$ cat src/rtl/reg_file_pkg.sv
// Shared register-file types and default sizes for the MIPS datapath blocks
// (register file, decoder, operand muxes).
package reg_file_pkg;

   localparam int DATA_WIDTH_DEF = 16;
   localparam int ADDR_WIDTH_DEF = 2;

   typedef logic [ADDR_WIDTH_DEF-1:0] reg_addr_t;
   typedef logic [DATA_WIDTH_DEF-1:0] reg_data_t;

endpackage

$ cat src/rtl/reg_file_sb_scoreboard.sv
// Pending-write scoreboard: one bit per architectural register, raised at issue
// and dropped at writeback, with busy flags for both read ports and a live count.
module reg_scoreboard
   import reg_file_pkg::*;
#(
   parameter int ADDR_WIDTH = ADDR_WIDTH_DEF,
   parameter bit BYPASS     = 1'b1
) (
   input  logic                  clock,
   input  logic                  reset,
   input  logic [ADDR_WIDTH-1:0] rr1_i,
   input  logic [ADDR_WIDTH-1:0] rr2_i,
   input  logic [ADDR_WIDTH-1:0] wr_i,
   input  logic                  regwrite_i,
   input  logic                  issue_valid_i,
   input  logic [ADDR_WIDTH-1:0] issue_rd_i,
   output logic                  busy1_o,
   output logic                  busy2_o,
   output logic [ADDR_WIDTH:0]   pending_cnt_o
);

   localparam int REGS = 2 ** ADDR_WIDTH;
   localparam int CW   = ADDR_WIDTH + 1;

   logic [REGS-1:0] pend_q, pend_d;
   logic [CW-1:0]   cnt_q, cnt_d;

   // Clear first, then set, so a new producer supersedes the one completing.
   always_comb begin
      pend_d = pend_q;
      if (regwrite_i && (wr_i != '0))
         pend_d[wr_i] = 1'b0;
      if (issue_valid_i && (issue_rd_i != '0))
         pend_d[issue_rd_i] = 1'b1;
      pend_d[0] = 1'b0;
   end

   always_comb begin
      cnt_d = '0;
      for (int i = 1; i < REGS; i++)
         cnt_d = cnt_d + CW'(pend_d[i]);
   end

   always_ff @(posedge clock) begin
      if (reset) begin
         pend_q <= '0;
         cnt_q  <= '0;
      end else begin
         pend_q <= pend_d;
         cnt_q  <= cnt_d;
      end
   end

   // A register completing this cycle is forwarded, so it is not busy with bypass on.
   assign busy1_o = pend_q[rr1_i] & ~(BYPASS && regwrite_i && (wr_i == rr1_i));
   assign busy2_o = pend_q[rr2_i] & ~(BYPASS && regwrite_i && (wr_i == rr2_i));
   assign pending_cnt_o = cnt_q;

endmodule

$ cat src/rtl/reg_file_sb.sv
// Parametrised MIPS register file: two combinational read ports, one write port,
// register 0 hardwired to zero, optional write-to-read bypass and RAW scoreboard.
module reg_file_sb
   import reg_file_pkg::*;
#(
   parameter int DATA_WIDTH = DATA_WIDTH_DEF,
   parameter int ADDR_WIDTH = ADDR_WIDTH_DEF,
   parameter bit BYPASS     = 1'b1
) (
   input  logic                  clock,
   input  logic                  reset,
   input  logic [ADDR_WIDTH-1:0] rr1,
   input  logic [ADDR_WIDTH-1:0] rr2,
   output logic [DATA_WIDTH-1:0] rd1,
   output logic [DATA_WIDTH-1:0] rd2,
   input  logic [ADDR_WIDTH-1:0] wr,
   input  logic [DATA_WIDTH-1:0] wd,
   input  logic                  regwrite,
   input  logic                  issue_valid,
   input  logic [ADDR_WIDTH-1:0] issue_rd,
   output logic                  busy1,
   output logic                  busy2,
   output logic [ADDR_WIDTH:0]   pending_cnt
);

   localparam int REGS = 2 ** ADDR_WIDTH;

   logic [DATA_WIDTH-1:0] regs_q [REGS];

   always_ff @(posedge clock) begin
      if (reset) begin
         for (int i = 0; i < REGS; i++)
            regs_q[i] <= '0;
      end else if (regwrite && (wr != '0)) begin
         regs_q[wr] <= wd;
      end
   end

   always_comb begin
      rd1 = regs_q[rr1];
      if (rr1 == '0)
         rd1 = '0;
      else if (BYPASS && regwrite && (wr == rr1))
         rd1 = wd;
   end

   always_comb begin
      rd2 = regs_q[rr2];
      if (rr2 == '0)
         rd2 = '0;
      else if (BYPASS && regwrite && (wr == rr2))
         rd2 = wd;
   end

   reg_scoreboard #(
      .ADDR_WIDTH (ADDR_WIDTH),
      .BYPASS     (BYPASS)
   ) u_sb (
      .clock         (clock),
      .reset         (reset),
      .rr1_i         (rr1),
      .rr2_i         (rr2),
      .wr_i          (wr),
      .regwrite_i    (regwrite),
      .issue_valid_i (issue_valid),
      .issue_rd_i    (issue_rd),
      .busy1_o       (busy1),
      .busy2_o       (busy2),
      .pending_cnt_o (pending_cnt)
   );

endmodule
$ cat config.mk
export PLATFORM = asap7
export DESIGN_NAME = reg_file_sb
export DESIGN_NICKNAME = d
export VERILOG_FILES = /design/src/rtl/reg_file_pkg.sv /design/src/rtl/reg_file_sb_scoreboard.sv /design/src/rtl/reg_file_sb.sv
export SDC_FILE = /design/constraint.sdc
export NUM_CORES = 1
export LEC_CHECK = 0
export ABC_AREA = 1
export BUFFER_PORTS_ARGS = -buffer_cell BUFx4_ASAP7_75t_R
export CORE_MARGIN = 1.2
export CORE_UTILIZATION = 63
export CORNER = TC
export DETAILED_ROUTE_END_ITERATION = 8
export PLACE_DENSITY = 0.84
export SLEW_MARGIN = 25
export SYNTH_ARGS = -nofsm -noshare
export SYNTH_HDL_FRONTEND = slang
export SYNTH_SLANG_ARGS = --single-unit
export TNS_END_PERCENT = 50
$ cat constraint.sdc
# times in ps, capacitances in fF
create_clock -name clock -period 570 [get_ports clock]
set_input_delay 57 -clock clock [delete_from_list [all_inputs] [get_ports clock]]
set_output_delay 57 -clock clock [all_outputs]
set_load 2 [all_outputs]
# After elaboration in Yosys (flattened, before gate mapping)
# Memory sizes are Yosys's and may differ from the RTL's.
# Index checks and enable logic that the tools add are counted.
totals:
  register_bits: 7
  ram_bits: 64
  input_bits: 28
  out_inout_bits: 37
  word_cells: 54
  mem_count: 1
classes:
  add_sub_neg: 2
  order_cmp: 6
  eq_ne: 2
  muxes: 22
  n_bitwise: 7
  n_reduce_logical: 11
mem_list:
  columns: ["name", "depth", "width", "read_ports", "rd_ports_with_merged_regs", "write_ports", "line_no", "rtl"]
  rows:
  - ["regs_q", 4, 16, 2, 0, 4, "reg_file_sb.sv:28", "logic [DATA_WIDTH-1:0] regs_q [REGS];"]
ops:
  columns: ["cell", "n"]
  rows:
  - ["two-way mux 16 bit", 5]
  - ["OR reduction 16 bit", 1]
  - ["less-than comparator 2 x 3 -> 1 bit, second input constant", 4]
  - ["two-way mux 1 bit", 10]
  - ["two-way mux 4 bit", 2]
  - ["logical AND 1 bit", 6]
  - ["AND 4 bit", 1]
  - ["binary-select mux 1 bit (select 2 bit)", 2]
  - ["demux 1 bit (select 2 bit)", 2]
  - ["== test 2 bit", 2]
  - [">= comparator 2 x 1 -> 1 bit, second input constant", 2]
  - ["logical NOT 2 bit", 2]
  - ["NOT 4 bit", 1]
  - ["OR 4 bit", 1]
  - ["nonzero test 2 bit", 2]
  - ["adder 3 x 1 -> 3 bit", 1]
  - ["adder 1 x 1 -> 2 bit", 1]
  - ["AND 1 bit", 2]
  - ["two-way mux 2 bit", 1]
  - ["NOT 1 bit", 2]

# Longest topological paths before layout
# Gate-level depths: netlist (run 1).
logic_depth:
  depth_word: 11
  ltp_mapped: 8
  depth_no_buf: 7

# Modules after synthesis
# From an unflattened synthesis (run 1), not the netlist that was laid out.
hier_totals:
  hier_cells: 496
  area_unflattened_um2: 63.000
modules_own_cells:
  columns: ["mod", "instances", "cells_per_inst", "area_per_inst_um2", "seq_area_each_um2"]
  rows:
  - ["reg_file_sb", 1, 448, 57.926, 13.997]
  - ["reg_scoreboard", 1, 48, 5.074, 1.458]

# Worst setup path after synthesis (run 1)
# OpenSTA, ideal clock, no wires.
synth_path:
  path_type: "input port to flip-flop"
  from: "in regwrite"
  to: "reg u_sb.cnt_q[0], in the netlist u_sb.pending_cnt_o[0]"
  setup_ps: 20.7
  t_arrival_ps: 277.0
  required_ps: 549.3
  path_slack_ps: 272.3
  cell_stages: 8
  path_buffers: 1
  path_cell_list: "BUFx3 INVx2 OR3x1 INVx1 OR2x2 NAND2x1 FAx1 NOR2x1"
synth_between:
  elab_chain_len: 6
synth_rtl:
  columns: ["item", "line_no", "rtl"]
  rows:
  - ["start, declared", "reg_file_sb.sv:18", "input logic regwrite,"]
  - ["logical AND 1 bit (*)", "reg_file_sb_scoreboard.sv:31", "if (regwrite_i && (wr_i != '0))"]
  - ["two-way mux 4 bit (*)", "reg_file_sb_scoreboard.sv:31", null]
  - ["OR 4 bit (no line)", null, null]
  - ["two-way mux 4 bit (*)", "reg_file_sb_scoreboard.sv:33", "if (issue_valid_i && (issue_rd_i != '0))"]
  - ["net u_sb.pend_d[2]", "reg_file_sb_scoreboard.sv:25", "logic [REGS-1:0] pend_q, pend_d;"]
  - ["adder 1 x 1 -> 2 bit (*)", "reg_file_sb_scoreboard.sv:41", "cnt_d = cnt_d + CW'(pend_d[i]);"]
  - ["adder 3 x 1 -> 3 bit (*)", "reg_file_sb_scoreboard.sv:41", null]
  - ["end signal, assigned", "reg_file_sb_scoreboard.sv:50", "cnt_q <= cnt_d;"]
  - ["end, declared", "reg_file_sb_scoreboard.sv:26", "logic [CW-1:0] cnt_q, cnt_d;"]
# The timed path passes the listed nets; every way through them passes the cells marked *.
# A chain may end at the register's enable or synchronous reset.

# Final worst setup path (run 1)
layout_path:
  from: "in rr1[0]"
  to: "out rd1[1]"
layout_between:
  elab_chain_len: 4
  word_cells_on_any_way: 6
  classes_between: "eq/ne (1); mux (2); reduce/logical (2); memory (1)"
layout_rtl:
  columns: ["item", "line_no", "rtl"]
  rows:
  - ["start, declared", "reg_file_sb.sv:12", "input logic [ADDR_WIDTH-1:0] rr1,"]
  - ["branches (longest 3 deep; another with memory (4 x 16 bit))", null, null]
  - ["two-way mux 16 bit (*)", "reg_file_sb.sv:41", "if (rr1 == '0)"]
  - ["end, declared", "reg_file_sb.sv:14", "output logic [DATA_WIDTH-1:0] rd1,"]
# Mark *: on every way between the ends.

==> summary.md, run 1 <==
| Metric | Value |
|---|---|
| HP Class | `input port to register` |
| DRT Pass-1 Iters | `4` |
| Fmax | `2470 MHz` |
| Post-CTS setup buffer count | `0` |
| Switching fraction of total power | `35.2%` |
| Data required, critical path | `513 ps` |
| Clock buffer depth | `2` |
| Synthesized flop and latch total | `53` |
| Initial Utilization | `65.8%` |
| Compound-Gate Fraction of Synth Area | `28.3%` |
| WL per Instance | `2.05 um` |
| FF/Latch Area | `15.5 um^2` |
| H-Tree Depth | `2` |
| Commonest non-fill, non-tap cell in the layout | `OAI21x1` |
| Worst hold path endpoint | `u_sb.pend_q[2]$_SDFF_PP0_` |
| Cells on Worst Hold Path | `2` |
| Number of global-route vias before repair | `4040` |
| Total Power | `0.275 mW` |
| Setup CP Type | `input port to output port` |
| Overflow after GRT | `0` |
| Clock Skew | `5.79 ps` |
| Die Y | `12.5 um` |
| Clk Latency, worst-skew pair | `60 ps` |
| Seq pwr share | `42.6%` |
| P_int | `0.178 mW` |
| Post-route ant nets | `0` |
| Layout net count | `584` |
| Reg-to-Reg End | `u_sb.pending_cnt_o[0]$_SDFF_PP0_` |
| Core area | `97.1 um^2` |
| Pwr Density | `3900 nW/um^2` |
| Routed length on M3 | `542 um` |
| Vias | `4458` |
| Clk pwr share | `24.1%` |
| XOR/XNOR Fraction of Synth Area | `1.26%` |
| I/O Buffers | `63` |
| CTS clk-pin slew, worst paths | `46 ps` |
| Routability-driven placement congestion ratio | `0.598` |
| Area of the multi-input gates | `42.1 um^2` |
| Worst-path maximum fanout | `38` |
| # diodes | `0` |
| Leak | `58.7 nW` |
| Register area share after synthesis | `24.2%` |
| R2R Path Start | `u_sb.pend_q[2]$_SDFF_PP0_` |
| I/O pins | `65` |
| Largest family of logic cells by synthesized area | `simple AND/OR/NAND/NOR gates` |
| Critical Path AT | `349 ps` |
| Yosys warnings | `1` |
| Rows | `36` |
| First-pass GRT wire length | `2090 um` |
| Simple-gate share of the synthesized area | `36.0%` |
| Share of cells above drive strength 1 | `18.5%` |
| Max transition margin | `39.4%` |
| DRC viols | `0` |
| Pre-CTS WS | `173 ps` |
| # fillers | `522` |
| Distinct cells, synth | `27` |
| Worst r2r path cells | `4` |
| Routed wl M4 | `200 um` |
| Final instance area | `70.4 um^2` |
| Fin. Hold Viols | `0` |
| Hold_sp | `reset` |
| Shortest period the worst path allows | `406 ps` |
| Crit path launch type | `input port` |
| Gr usage total | `10.5%` |
| Slack of the critical path | `164 ps` |
| Largest net degree at the start of global routing | `39` |
| Post-CTS resize count | `0` |
| CTS Hold Bufs | `0` |
| Least-Margin Pin Slew | `194 ps` |
| Outcome | `finished, final reports clean` |
| Synth Cell Area | `63.9 um^2` |
| Final setup violation count | `0` |
| Placed inst area | `69.4 um^2` |
| Final WL | `1290 um` |
| Worst ir drop on vdd | `1.50 mV` |
| Setup_tns | `0 ps` |
| Area Overhead vs Synth | `10.2%` |
| Syn avg cell area | `0.123 um^2` |
| Die width | `12.5 um` |
| Worst R2R Setup Slack | `380 ps` |
| Synthesized-area fraction occupied by adder cells | `0.320%` |
| RSZ-0062 raised after global routing | `no` |
| Synthesized Nets | `547` |
| Net Switching | `0.0967 mW` |
| Crit path from | `rr1[0]` |
| Commonest cells after routing, fill and taps aside | `88 x OAI21x1, 74 x NAND2x1, 64 x NAND3x1` |
| DR vias/cell | `7.10` |
| Clock sink total | `53` |
| Slew Viols, Final | `0` |
| Die Footprint | `155 um^2` |
| Hpwl dp | `1010 um` |
| Wl on M2 | `520 um` |
| CP Capture Type | `output port` |
| Maxcap violations | `0` |
| CTS buffer count | `5` |
| CTS tree | `built` |
| Period Utilization, post-route | `71.1%` |
| Comb power frac | `33.3%` |
| Root buffer cell | `BUFx2` |
| Syn Inst Count | `518` |
| Iter 0 DRT Violations | `49` |
==> state kept, by name (all words and copies together), names as in the netlist <==
signal / count
u_sb.pend_q: 3
regs_q: 48
u_sb.pending_cnt_o: 2
==> logic make-up (layout without fill, tap and decap cells) <==
logic type / Yosys count / in the layout
and+or+nand+nor: 203 / 203
AOI/OAI and AO/OA: 152 / 152
buffers and inverters: 103 / 141
DFF: 53 / 53
xor gates and xnor gates: 5 / 5
adders and majority gates: 1 / 1
other: 1 / 1
==> worst max-delay path by stage <==
| stage | to | slack (ps) | depth (start not counted) |
|---|---|---|---|
| final | rd1[1] | 164 | 7 |
| after global routing | rd1[9] | 156 | 7 |
| after CTS | rd1[1] | 170 | 7 |
| after detailed placement | rd1[1] | 173 | 7 |
| after global placement | rd1[1] | 175 | 7 |
| after floorplan | u_sb.pending_cnt_o[0]$_SDFF_PP0_ | 272 | 8 |
==> cells in the mapped netlist <==
library cell  number  area share (%)
INVx2              6            0.55
FAx1               1            0.32
AND2x2             4            0.55
NAND2x1           74              10
NAND3x2            2            0.91
AO21x1             3            0.41
BUFx3             12             1.6
BUFx2             17             1.9
INVx1             61             4.2
BUFx4              1            0.16
AOI21x1           33             6.0
OA21x2             8             1.3
XNOR2x2            4             1.0
TIELOx1            1           0.068
BUFx6f             5             1.1
NOR2x2             2            0.46
XOR2x2             1            0.25
OAI21x1           88              16
AND3x1            11             1.5
NAND3x1           64              16
NAND2x2            1            0.23
OAI22x1           20             4.6
NOR2x1            41             5.6
DFFHQNx1          53              24
OR3x1              3            0.41
BUFx5              1            0.18
OR2x2              1            0.14
==> layout make-up <==
type                            instances  share of cell area, %
Tap cell                               72                   2.98
Sequential cell                        53                   21.9
Clock inverter                          1                  0.104
Clock buffer                            7                   1.30
Timing Repair Buffer                   66                   9.50
Multi-Input combinational cell        361                   59.8
Inverter                               67                   4.29
Tie cell                                1                 0.0621
==> routing by layer <==
layer | share of wire (%) | track usage [%]
M2 | 40 | 28.5
M3 | 42 | 17.8
M4 | 16 | 3.15
M5 | 2.0 | 1.99
M6 | 0 | 0
M7 | 0 | 0
==> power groups by stage <==
stage | logic, mW | registers (mW) | clock network [mW]
floorplan | 0.0720 | 0.122 | 0
global placement | 0.0909 | 0.122 | 0
detailed placement | 0.0918 | 0.122 | 0
CTS | 0.0920 | 0.117 | 0.0668
global route | 0.0960 | 0.117 | 0.0700
finish | 0.0916 | 0.117 | 0.0663
==> critical path, cell delays in order <==
cell and delay, ps:
BUFx4 59, INVx1 104, OAI21x1 34, OAI21x1 17, NAND2x1 18, AOI21x1 13, BUFx4 37
==> through the flow <==
step	utilization (%)	std cells	hold slack [ps]
floorplan	-	518	50.0
global route	72.5	628	7.76
detailed placement	71.5	620	51.4
CTS	72.5	628	9.68
global placement	71.5	620	51.0
finish	72.5	628	12.4
(Power assumes the default switching activity.)
==> inputs of run 2 (changes only) <==
--- a/config.mk
+++ b/config.mk
@@ -5,13 +5,13 @@
 export SDC_FILE = /design/constraint.sdc
 export NUM_CORES = 1
 export LEC_CHECK = 0
-export ABC_AREA = 1
+export ABC_AREA = 0
 export BUFFER_PORTS_ARGS = -buffer_cell BUFx4_ASAP7_75t_R
 export CORE_MARGIN = 1.2
-export CORE_UTILIZATION = 63
+export CORE_UTILIZATION = 57
 export CORNER = TC
 export DETAILED_ROUTE_END_ITERATION = 8
-export PLACE_DENSITY = 0.84
+export PLACE_DENSITY = 0.79
 export SLEW_MARGIN = 25
 export SYNTH_ARGS = -nofsm -noshare
 export SYNTH_HDL_FRONTEND = slang
==> constraint.sdc (replaced) <==
# times in ps, capacitances in fF
create_clock -name clock -period 410 [get_ports clock]
set_input_delay 41 -clock clock [delete_from_list [all_inputs] [get_ports clock]]
set_output_delay 41 -clock clock [all_outputs]
set_load 2 [all_outputs]
==> summary.md, run 2 <==
| Metric | Value |
|---|---|
| Post-CTS setup buffer count | `0 (unchanged)` |
| CTS clk-pin slew, worst paths | `51 ps (was 46 ps)` |
| Overflow after GRT | `0 (unchanged)` |
| Worst-path cell with the longest stage delay | `NAND3x1 (was INVx1)` |
| Fmax | `3230 MHz` |
| Share of cells above drive strength 1 | `39.5% (was 18.5%)` |
| Pwr Density | `6540 nW/um^2 (was 3900 nW/um^2)` |
| Layout Utilization | `66.6% (was 72.5%)` |
| Finished Layout Cells | `519 (was 628)` |
| Vias | `3945 (was 4458)` |
| CTS Hold Bufs | `0 (unchanged)` |
| Cells on Worst Hold Path | `3 (was 2)` |
| Die width | `11.9 um (was 12.5 um)` |
| H-Tree Depth | `2 (unchanged)` |
| Root buffer cell | `BUFx2 (unchanged)` |
| CP delay by family, top | `simple AND/OR/NAND/NOR gates (was buffers and inverters)` |
| Period Utilization, post-route | `75.6%` |
| Slew Viols, Final | `0 (unchanged)` |
| Syn Inst Count | `415 (was 518)` |
| Reg-to-Reg End | `u_sb.pending_cnt_o[0]$_SDFF_PP0_ (unchanged)` |
| Die Footprint | `141 um^2 (was 155 um^2)` |
| Final WL | `1200 um (was 1290 um)` |
| Routability-driven placement congestion ratio | `0.565 (was 0.598)` |
| Post-synth top flop | `DFFHQNx1 (unchanged)` |
| Wl on M2 | `358 um (was 520 um)` |
| R2R Path Start | `u_sb.pend_q[3]$_SDFF_PP0_ (was u_sb.pend_q[2]$_SDFF_PP0_)` |
| Yosys warnings | `1 (unchanged)` |
| Area Overhead vs Synth | `12.5% (was 10.2%)` |
| # diodes | `0 (unchanged)` |
| Post-CTS resize count | `0 (unchanged)` |
| CTS buffer count | `5 (unchanged)` |
| DRC viols | `0 (unchanged)` |
| Iter 0 DRT Violations | `159 (was 49)` |
| Worst ir drop on vdd | `2.16 mV (was 1.50 mV)` |
| Maxcap violations | `0 (unchanged)` |
| Worst-path maximum fanout | `18 (was 38)` |
| Data required, critical path | `369 ps (was 513 ps)` |
| Worst hold path endpoint | `regs_q[3][8]$_DFFE_PP_ (was u_sb.pend_q[2]$_SDFF_PP0_)` |
| I/O Buffers | `63 (unchanged)` |
| Clock sink total | `53 (unchanged)` |
| Critical Path AT | `269 ps (was 349 ps)` |
| Die Y | `11.9 um (was 12.5 um)` |
| Clock Skew | `2.63 ps (was 5.79 ps)` |
| Number of global-route vias before repair | `3739 (was 4040)` |
| Synth Cell Area | `51.0 um^2 (was 63.9 um^2)` |
| WL per Instance | `2.30 um (was 2.05 um)` |
| Clock buffer depth | `2 (unchanged)` |
| Synth async-reset ratio | `0% (unchanged)` |
| Final setup violation count | `0 (unchanged)` |
| Clk Latency, worst-skew pair | `58 ps (was 60 ps)` |
| Gr usage total | `10.5% (about the same)` |
| Routed length on M3 | `571 um (was 542 um)` |
| Uppermost layer routed | `M5 (unchanged)` |
| Synthesized flop and latch total | `53 (unchanged)` |
| Commonest cells after routing, fill and taps aside | `63 x BUFx4, 53 x DFFHQNx1, 50 x NAND2x1 (was 88 x OAI21x1, 74 x NAND2x1, 64 x NAND3x1)` |
| Synthesized Nets | `444 (was 547)` |
| Most flops, register | `regs_q (unchanged)` |
| Worst R2R Setup Slack | `207 ps (was 380 ps)` |
| Largest register FFs | `48 (unchanged)` |
| Core area | `86.3 um^2 (was 97.1 um^2)` |
| Placed Cells | `511 (was 620)` |
| Max stage delay on crit path | `75 ps (was 104 ps)` |
| Crit path launch type | `input port (unchanged)` |
| Layout net count | `479 (was 584)` |
| Hpwl dp | `775 um (was 1010 um)` |
| Worst r2r path cells | `4 (unchanged)` |
| Buffers & Inverters on Critical Path | `2 (was 3)` |
| Post-route ant nets | `0 (unchanged)` |
| Distinct cells, synth | `25 (was 27)` |
| WHS | `6.74 ps (was 12.4 ps)` |
| Least-Margin Pin Slew | `144 ps (was 194 ps)` |
| Routed wl M4 | `225 um (was 200 um)` |
| Synth area leader | `DFFHQNx1 (unchanged)` |
| Max transition margin | `54.9% (was 39.4%)` |
| I/O pins | `65 (unchanged)` |
| DR vias/cell | `7.60 (was 7.10)` |
| Fin. Hold Viols | `0 (unchanged)` |
| # fillers | `489 (was 522)` |
| CP Capture Type | `output port (unchanged)` |
| DRT Pass-1 Iters | `4 (unchanged)` |
| Post-synth top cells | `53 x DFFHQNx1, 50 x NAND2x1, 48 x OAI21x1 (was 88 x OAI21x1, 74 x NAND2x1, 64 x NAND3x1)` |
| CTS tree | `built (unchanged)` |
| Setup_tns | `0 ps (unchanged)` |
| Hold_sp | `wd[8] (was reset)` |
| Critical Path, Cell by Cell | `BUFx4 -> XNOR2x1 -> NAND3x1 -> OA211x2 -> BUFx4 (was BUFx4 -> INVx1 -> OAI21x1 -> OAI21x1 -> NAND2x1 -> AOI21x1 -> BUFx4)` |
| Largest net degree at the start of global routing | `37 (was 39)` |
| Most used cell, CP | `BUFx4` |
| Setup CP Type | `input port to output port (unchanged)` |
| RSZ-0062 raised after global routing | `no (unchanged)` |
| Initial Utilization | `59.1% (was 65.8%)` |
| HP Class | `input port to register (unchanged)` |
| Outcome | `finished, final reports clean (unchanged)` |
| Synth top area share | `30.3% (was 24.2%)` |
| Cell with the most instances after synthesis | `DFFHQNx1 (was OAI21x1)` |
| Total Power | `0.376 mW (was 0.275 mW)` |
| First-pass GRT wire length | `1860 um (was 2090 um)` |
| Area contributors post-synth | `DFFHQNx1 30%, OAI21x1 11%, AO221x1 9.1%, NAND2x1 8.6%, OA211x2 8.0% (was DFFHQNx1 24%, NAND3x1 16%, OAI21x1 16%, NAND2x1 10%, AOI21x1 6.0%)` |
| Rows | `34 (was 36)` |
| Register area share after synthesis | `30.3% (was 24.2%)` |
| Commonest non-fill, non-tap cell in the layout | `BUFx4 (was OAI21x1)` |
| Leak | `52.5 nW (was 58.7 nW)` |
| Syn avg cell area | `0.123 um^2 (about the same)` |
| Shortest period the worst path allows | `310 ps` |
## run 2: cell types whose count changed in the layout (fill, tap and decap cells not counted), moves of 18 or more
cell | before | now
NAND3x1 | 64 | 2
OR2x2 | 1 | 19
NAND2x1 | 74 | 50
OA21x2 | 8 | 32
AOI21x1 | 33 | 0
OA211x2 | 0 | 35
OAI22x1 | 20 | 0
AO221x1 | 0 | 32
INVx1 | 61 | 42
NOR2x1 | 41 | 3
OR3x1 | 3 | 32
OAI21x1 | 88 | 48
## run 2: logic make-up after synthesis
group | Yosys count | synth area share [%]
DFF | 53 | 30.3
adders and majority gates | 1 | 0.400
and+or+nand+nor | 120 | 21.3
buffers and inverters | 83 | 10.8
AOI/OAI and AO/OA | 153 | 35.8
xor gates and xnor gates | 4 | 1.37
other | 1 | 0.0857
## run 2: per-layer routing
layer	global-route usage, %	up-vias
M6	0	0
M3	21.9	354
M4	3.04	47
M1	-	1516
M2	23.3	2028
M7	0	-
M5	2.39	0
## run 2: cell type report
type	count	area, um^2	area share (%)
Multi-Input combinational cell	278	30.0	52.2
Clock buffer	8	1.21	2.11
Tie cell	1	0.0437	0.0762
Tap cell	68	1.98	3.45
Timing Repair Buffer	67	6.78	11.8
Inverter	44	1.95	3.40
Sequential cell	53	15.5	26.9
## run 2: power breakdown
part / internal [mW] / switching (mW)
Sequential: 0.159 / 0.00399
Combinational: 0.0528 / 0.0517
Clock: 0.0570 / 0.0513
Total: 0.269 / 0.107
## run 2: worst max path at each step
stage                      start                                to  slack, ps  cells after the start
after floorplan            wr[0]  u_sb.pending_cnt_o[0]$_SDFF_PP0_        157                      8
after global placement    rr1[1]                           rd1[11]        108                      5
after detailed placement  rr1[1]                           rd1[11]        105                      5
after CTS                 rr1[1]                           rd1[11]        105                      5
after global routing      rr1[1]                           rd1[11]         95                      5
final                     rr1[1]                            rd1[6]        100                      5
## run 2: worst min-delay path, cell delays in order
cell and delay, ps:
BUFx4 24, NAND2x2 16, OAI21x1 10
## run 2: stage by stage
| step | worst slack [ps] | cell area [um^2] |
|---|---|---|
| floorplan | 157 | 51.0 |
| global placement | 108 | 56.2 |
| detailed placement | 105 | 56.2 |
| CTS | 105 | 57.4 |
| global route | 95.1 | 57.4 |
| finish | 100 | 57.4 |
==> inputs of run 3 (changes only) <==
==> constraint.sdc (replaced) <==
# times in ps, capacitances in fF
create_clock -name clock -period 320 [get_ports clock]
set_input_delay 32 -clock clock [delete_from_list [all_inputs] [get_ports clock]]
set_output_delay 32 -clock clock [all_outputs]
set_load 2 [all_outputs]
==> summary.md, run 3 (synthesis gave the netlist of run 2 again) <==
| Metric | Value |
|---|---|
| Net Switching | `0.136 mW (was 0.107 mW)` |
| H-Tree Depth | `2 (unchanged)` |
| I/O Buffers | `63 (unchanged)` |
| Worst r2r path cells | `4 (unchanged)` |
| Max stage delay on crit path | `72 ps (was 75 ps)` |
| DRT Pass-1 Iters | `6 (was 4)` |
| Die width | `11.9 um (unchanged)` |
| Largest register FFs | `48 (unchanged)` |
| # diodes | `0 (unchanged)` |
| Clk Latency, worst-skew pair | `58 ps (about the same)` |
| Post-route ant nets | `0 (unchanged)` |
| DRC viols | `0 (unchanged)` |
| Worst hold path endpoint | `regs_q[3][8]$_DFFE_PP_ (unchanged)` |
| Clock buffer depth | `2 (unchanged)` |
| Largest net degree at the start of global routing | `27 (was 37)` |
| Gr usage total | `10.7% (was 10.5%)` |
| Layout net count | `486 (was 479)` |
| Seq pwr share | `46.4% (was 43.3%)` |
| CP Capture Type | `output port (unchanged)` |
| Cells on Worst Hold Path | `3 (unchanged)` |
| Final setup violation count | `0 (unchanged)` |
| Core area | `86.3 um^2 (unchanged)` |
| Area Overhead vs Synth | `13.1% (was 12.5%)` |
| Pre-CTS WS | `41.0 ps (was 105 ps)` |
| Period Utilization, post-route | `90.8%` |
| CTS Hold Bufs | `0 (unchanged)` |
| Clk pwr share | `23.1% (was 28.8%)` |
| Post-CTS setup buffer count | `0 (unchanged)` |
| Finished Layout Cells | `526 (was 519)` |
| Worst R2R Setup Slack | `121 ps (was 207 ps)` |
| Die Y | `11.9 um (unchanged)` |
| Overflow after GRT | `0 (unchanged)` |
| Total Power | `0.449 mW (was 0.376 mW)` |
| Hold_sp | `wd[8] (unchanged)` |
| Slew Viols, Final | `0 (unchanged)` |
| P_int | `0.313 mW (was 0.269 mW)` |
| Placed Cells | `518 (was 511)` |
| Iter 0 DRT Violations | `152 (was 159)` |
| Root buffer cell | `BUFx2 (unchanged)` |
| Final WL | `1230 um (was 1200 um)` |
| DR vias/cell | `7.72 (was 7.60)` |
| Buffers & Inverters on Critical Path | `1 (was 2)` |
| First-pass GRT wire length | `1890 um (was 1860 um)` |
| Critical Path, Cell by Cell | `NAND2x1 -> OA21x2 -> AO221x1 -> OA211x2 -> BUFx4 (was BUFx4 -> XNOR2x1 -> NAND3x1 -> OA211x2 -> BUFx4)` |
| WL per Instance | `2.33 um (was 2.30 um)` |
| Outcome | `finished, final reports clean (unchanged)` |
| Worst-path maximum fanout | `3 (was 18)` |
| Vias | `4061 (was 3945)` |
| Maxcap violations | `0 (unchanged)` |
| Commonest non-fill, non-tap cell in the layout | `BUFx4 (unchanged)` |
| Switching fraction of total power | `30.2% (was 28.5%)` |
| Leak | `52.9 nW (was 52.5 nW)` |
| Hpwl dp | `824 um (was 775 um)` |
| Least-Margin Pin Slew | `129 ps (was 144 ps)` |
| Slack of the critical path | `29.4 ps (was 100 ps)` |
| CTS clk-pin slew, worst paths | `49 ps (was 51 ps)` |
| CTS tree | `built (unchanged)` |
| HP Class | `input port to register (unchanged)` |
| Commonest cells after routing, fill and taps aside | `63 x BUFx4, 53 x DFFHQNx1, 50 x NAND2x1 (unchanged)` |
| Crit path launch type | `register (was input port)` |
| Shortest period the worst path allows | `291 ps` |
| # fillers | `525 (was 489)` |
| Layout Utilization | `66.9% (was 66.6%)` |
| Fmax | `3440 MHz` |
| Routability-driven placement congestion ratio | `0.555 (was 0.565)` |
| Critical Path AT | `259 ps (was 269 ps)` |
| Clock Skew | `4.22 ps (was 2.63 ps)` |
| Initial Utilization | `59.1% (unchanged)` |
| RSZ-0062 raised after global routing | `no (unchanged)` |
| CTS buffer count | `5 (unchanged)` |
| Fin. Hold Viols | `0 (unchanged)` |
| Reg-to-Reg End | `u_sb.pending_cnt_o[0]$_SDFF_PP0_ (unchanged)` |
| Number of global-route vias before repair | `3821 (was 3739)` |
| Worst-path cell with the longest stage delay | `DFFHQNx1 (was NAND3x1)` |
| R2R Path Start | `u_sb.pend_q[3]$_SDFF_PP0_ (unchanged)` |
| Worst ir drop on vdd | `2.61 mV (was 2.16 mV)` |
| CP delay by family, top | `compound AO/OA/AOI/OAI gates (was simple AND/OR/NAND/NOR gates)` |
| Comb power frac | `30.5% (was 27.8%)` |
| Share of cells above drive strength 1 | `40.4% (was 39.5%)` |
| Data required, critical path | `288 ps (was 369 ps)` |
| Rows | `34 (unchanged)` |
| I/O pins | `65 (unchanged)` |
| Pwr Density | `7790 nW/um^2 (was 6540 nW/um^2)` |
| Setup CP Type | `register to output port (was input port to output port)` |
| Most flops, register | `regs_q (unchanged)` |
| Die Footprint | `141 um^2 (unchanged)` |
| Max transition margin | `59.8% (was 54.9%)` |
| Post-CTS resize count | `0 (unchanged)` |
| Clock sink total | `53 (unchanged)` |
| Setup_tns | `0 ps (unchanged)` |
## run 3: layout make-up
cell class	instances	area, um^2	area share, %
well taps	68	1.98	3.44
inverters	44	1.95	3.39
multi-input cells	278	30.0	52.0
repair buffers	74	7.45	12.9
tie cells	1	0.0437	0.0758
clock buffers	8	0.802	1.39
flip-flops and latches	53	15.5	26.8
## run 3: worst min-delay path: cells and delay by family
| kind | cells | cell delay, ps |
|---|---|---|
| buf+inv | 1 | 24 |
| simple gates | 1 | 16 |
| compound gates | 1 | 10 |
## run 3: worst max path at each step
stage / startpoint / to / slack (ps) / depth (start not counted)
2_1_floorplan: wr[0] / u_sb.pending_cnt_o[0]$_SDFF_PP0_ / 76 / 8
3_3_place_gp: rr1[0] / rd1[13] / 42 / 6
3_5_place_dp: rr1[0] / rd1[13] / 41 / 6
4_1_cts: regs_q[3][13]$_DFFE_PP_ / rd2[13] / 32 / 5
5_1_grt: regs_q[3][14]$_DFFE_PP_ / rd1[14] / 23 / 5
6_report: regs_q[3][13]$_DFFE_PP_ / rd2[13] / 29 / 5
## run 3: power by group through the flow
| stage | Combinational, mW | Clock [mW] | Sequential [mW] |
|---|---|---|---|
| finish | 0.137 | 0.104 | 0.208 |
| global route | 0.143 | 0.107 | 0.209 |
| CTS | 0.137 | 0.104 | 0.208 |
| detailed placement | 0.137 | 0 | 0.218 |
| global placement | 0.136 | 0 | 0.217 |
| floorplan | 0.0991 | 0 | 0.217 |
## run 3: routing by layer
metal	track usage, %	vias to the layer above	part of all wire (%)	wire (um)
M3	22.5	335	49	597
M1	-	1530	-	-
M5	2.33	0	3.0	37
M4	2.98	43	14	176
M6	0	0	0	0
M7	0	-	0	0
M2	23.9	2153	34	413
## run 3: through the flow
step	hold slack [ps]	area, um^2
global route	0.179	57.7
floorplan	42.8	51.0
detailed placement	62.7	56.9
finish	1.06	57.7
global placement	62.5	56.9
CTS	0.872	57.7
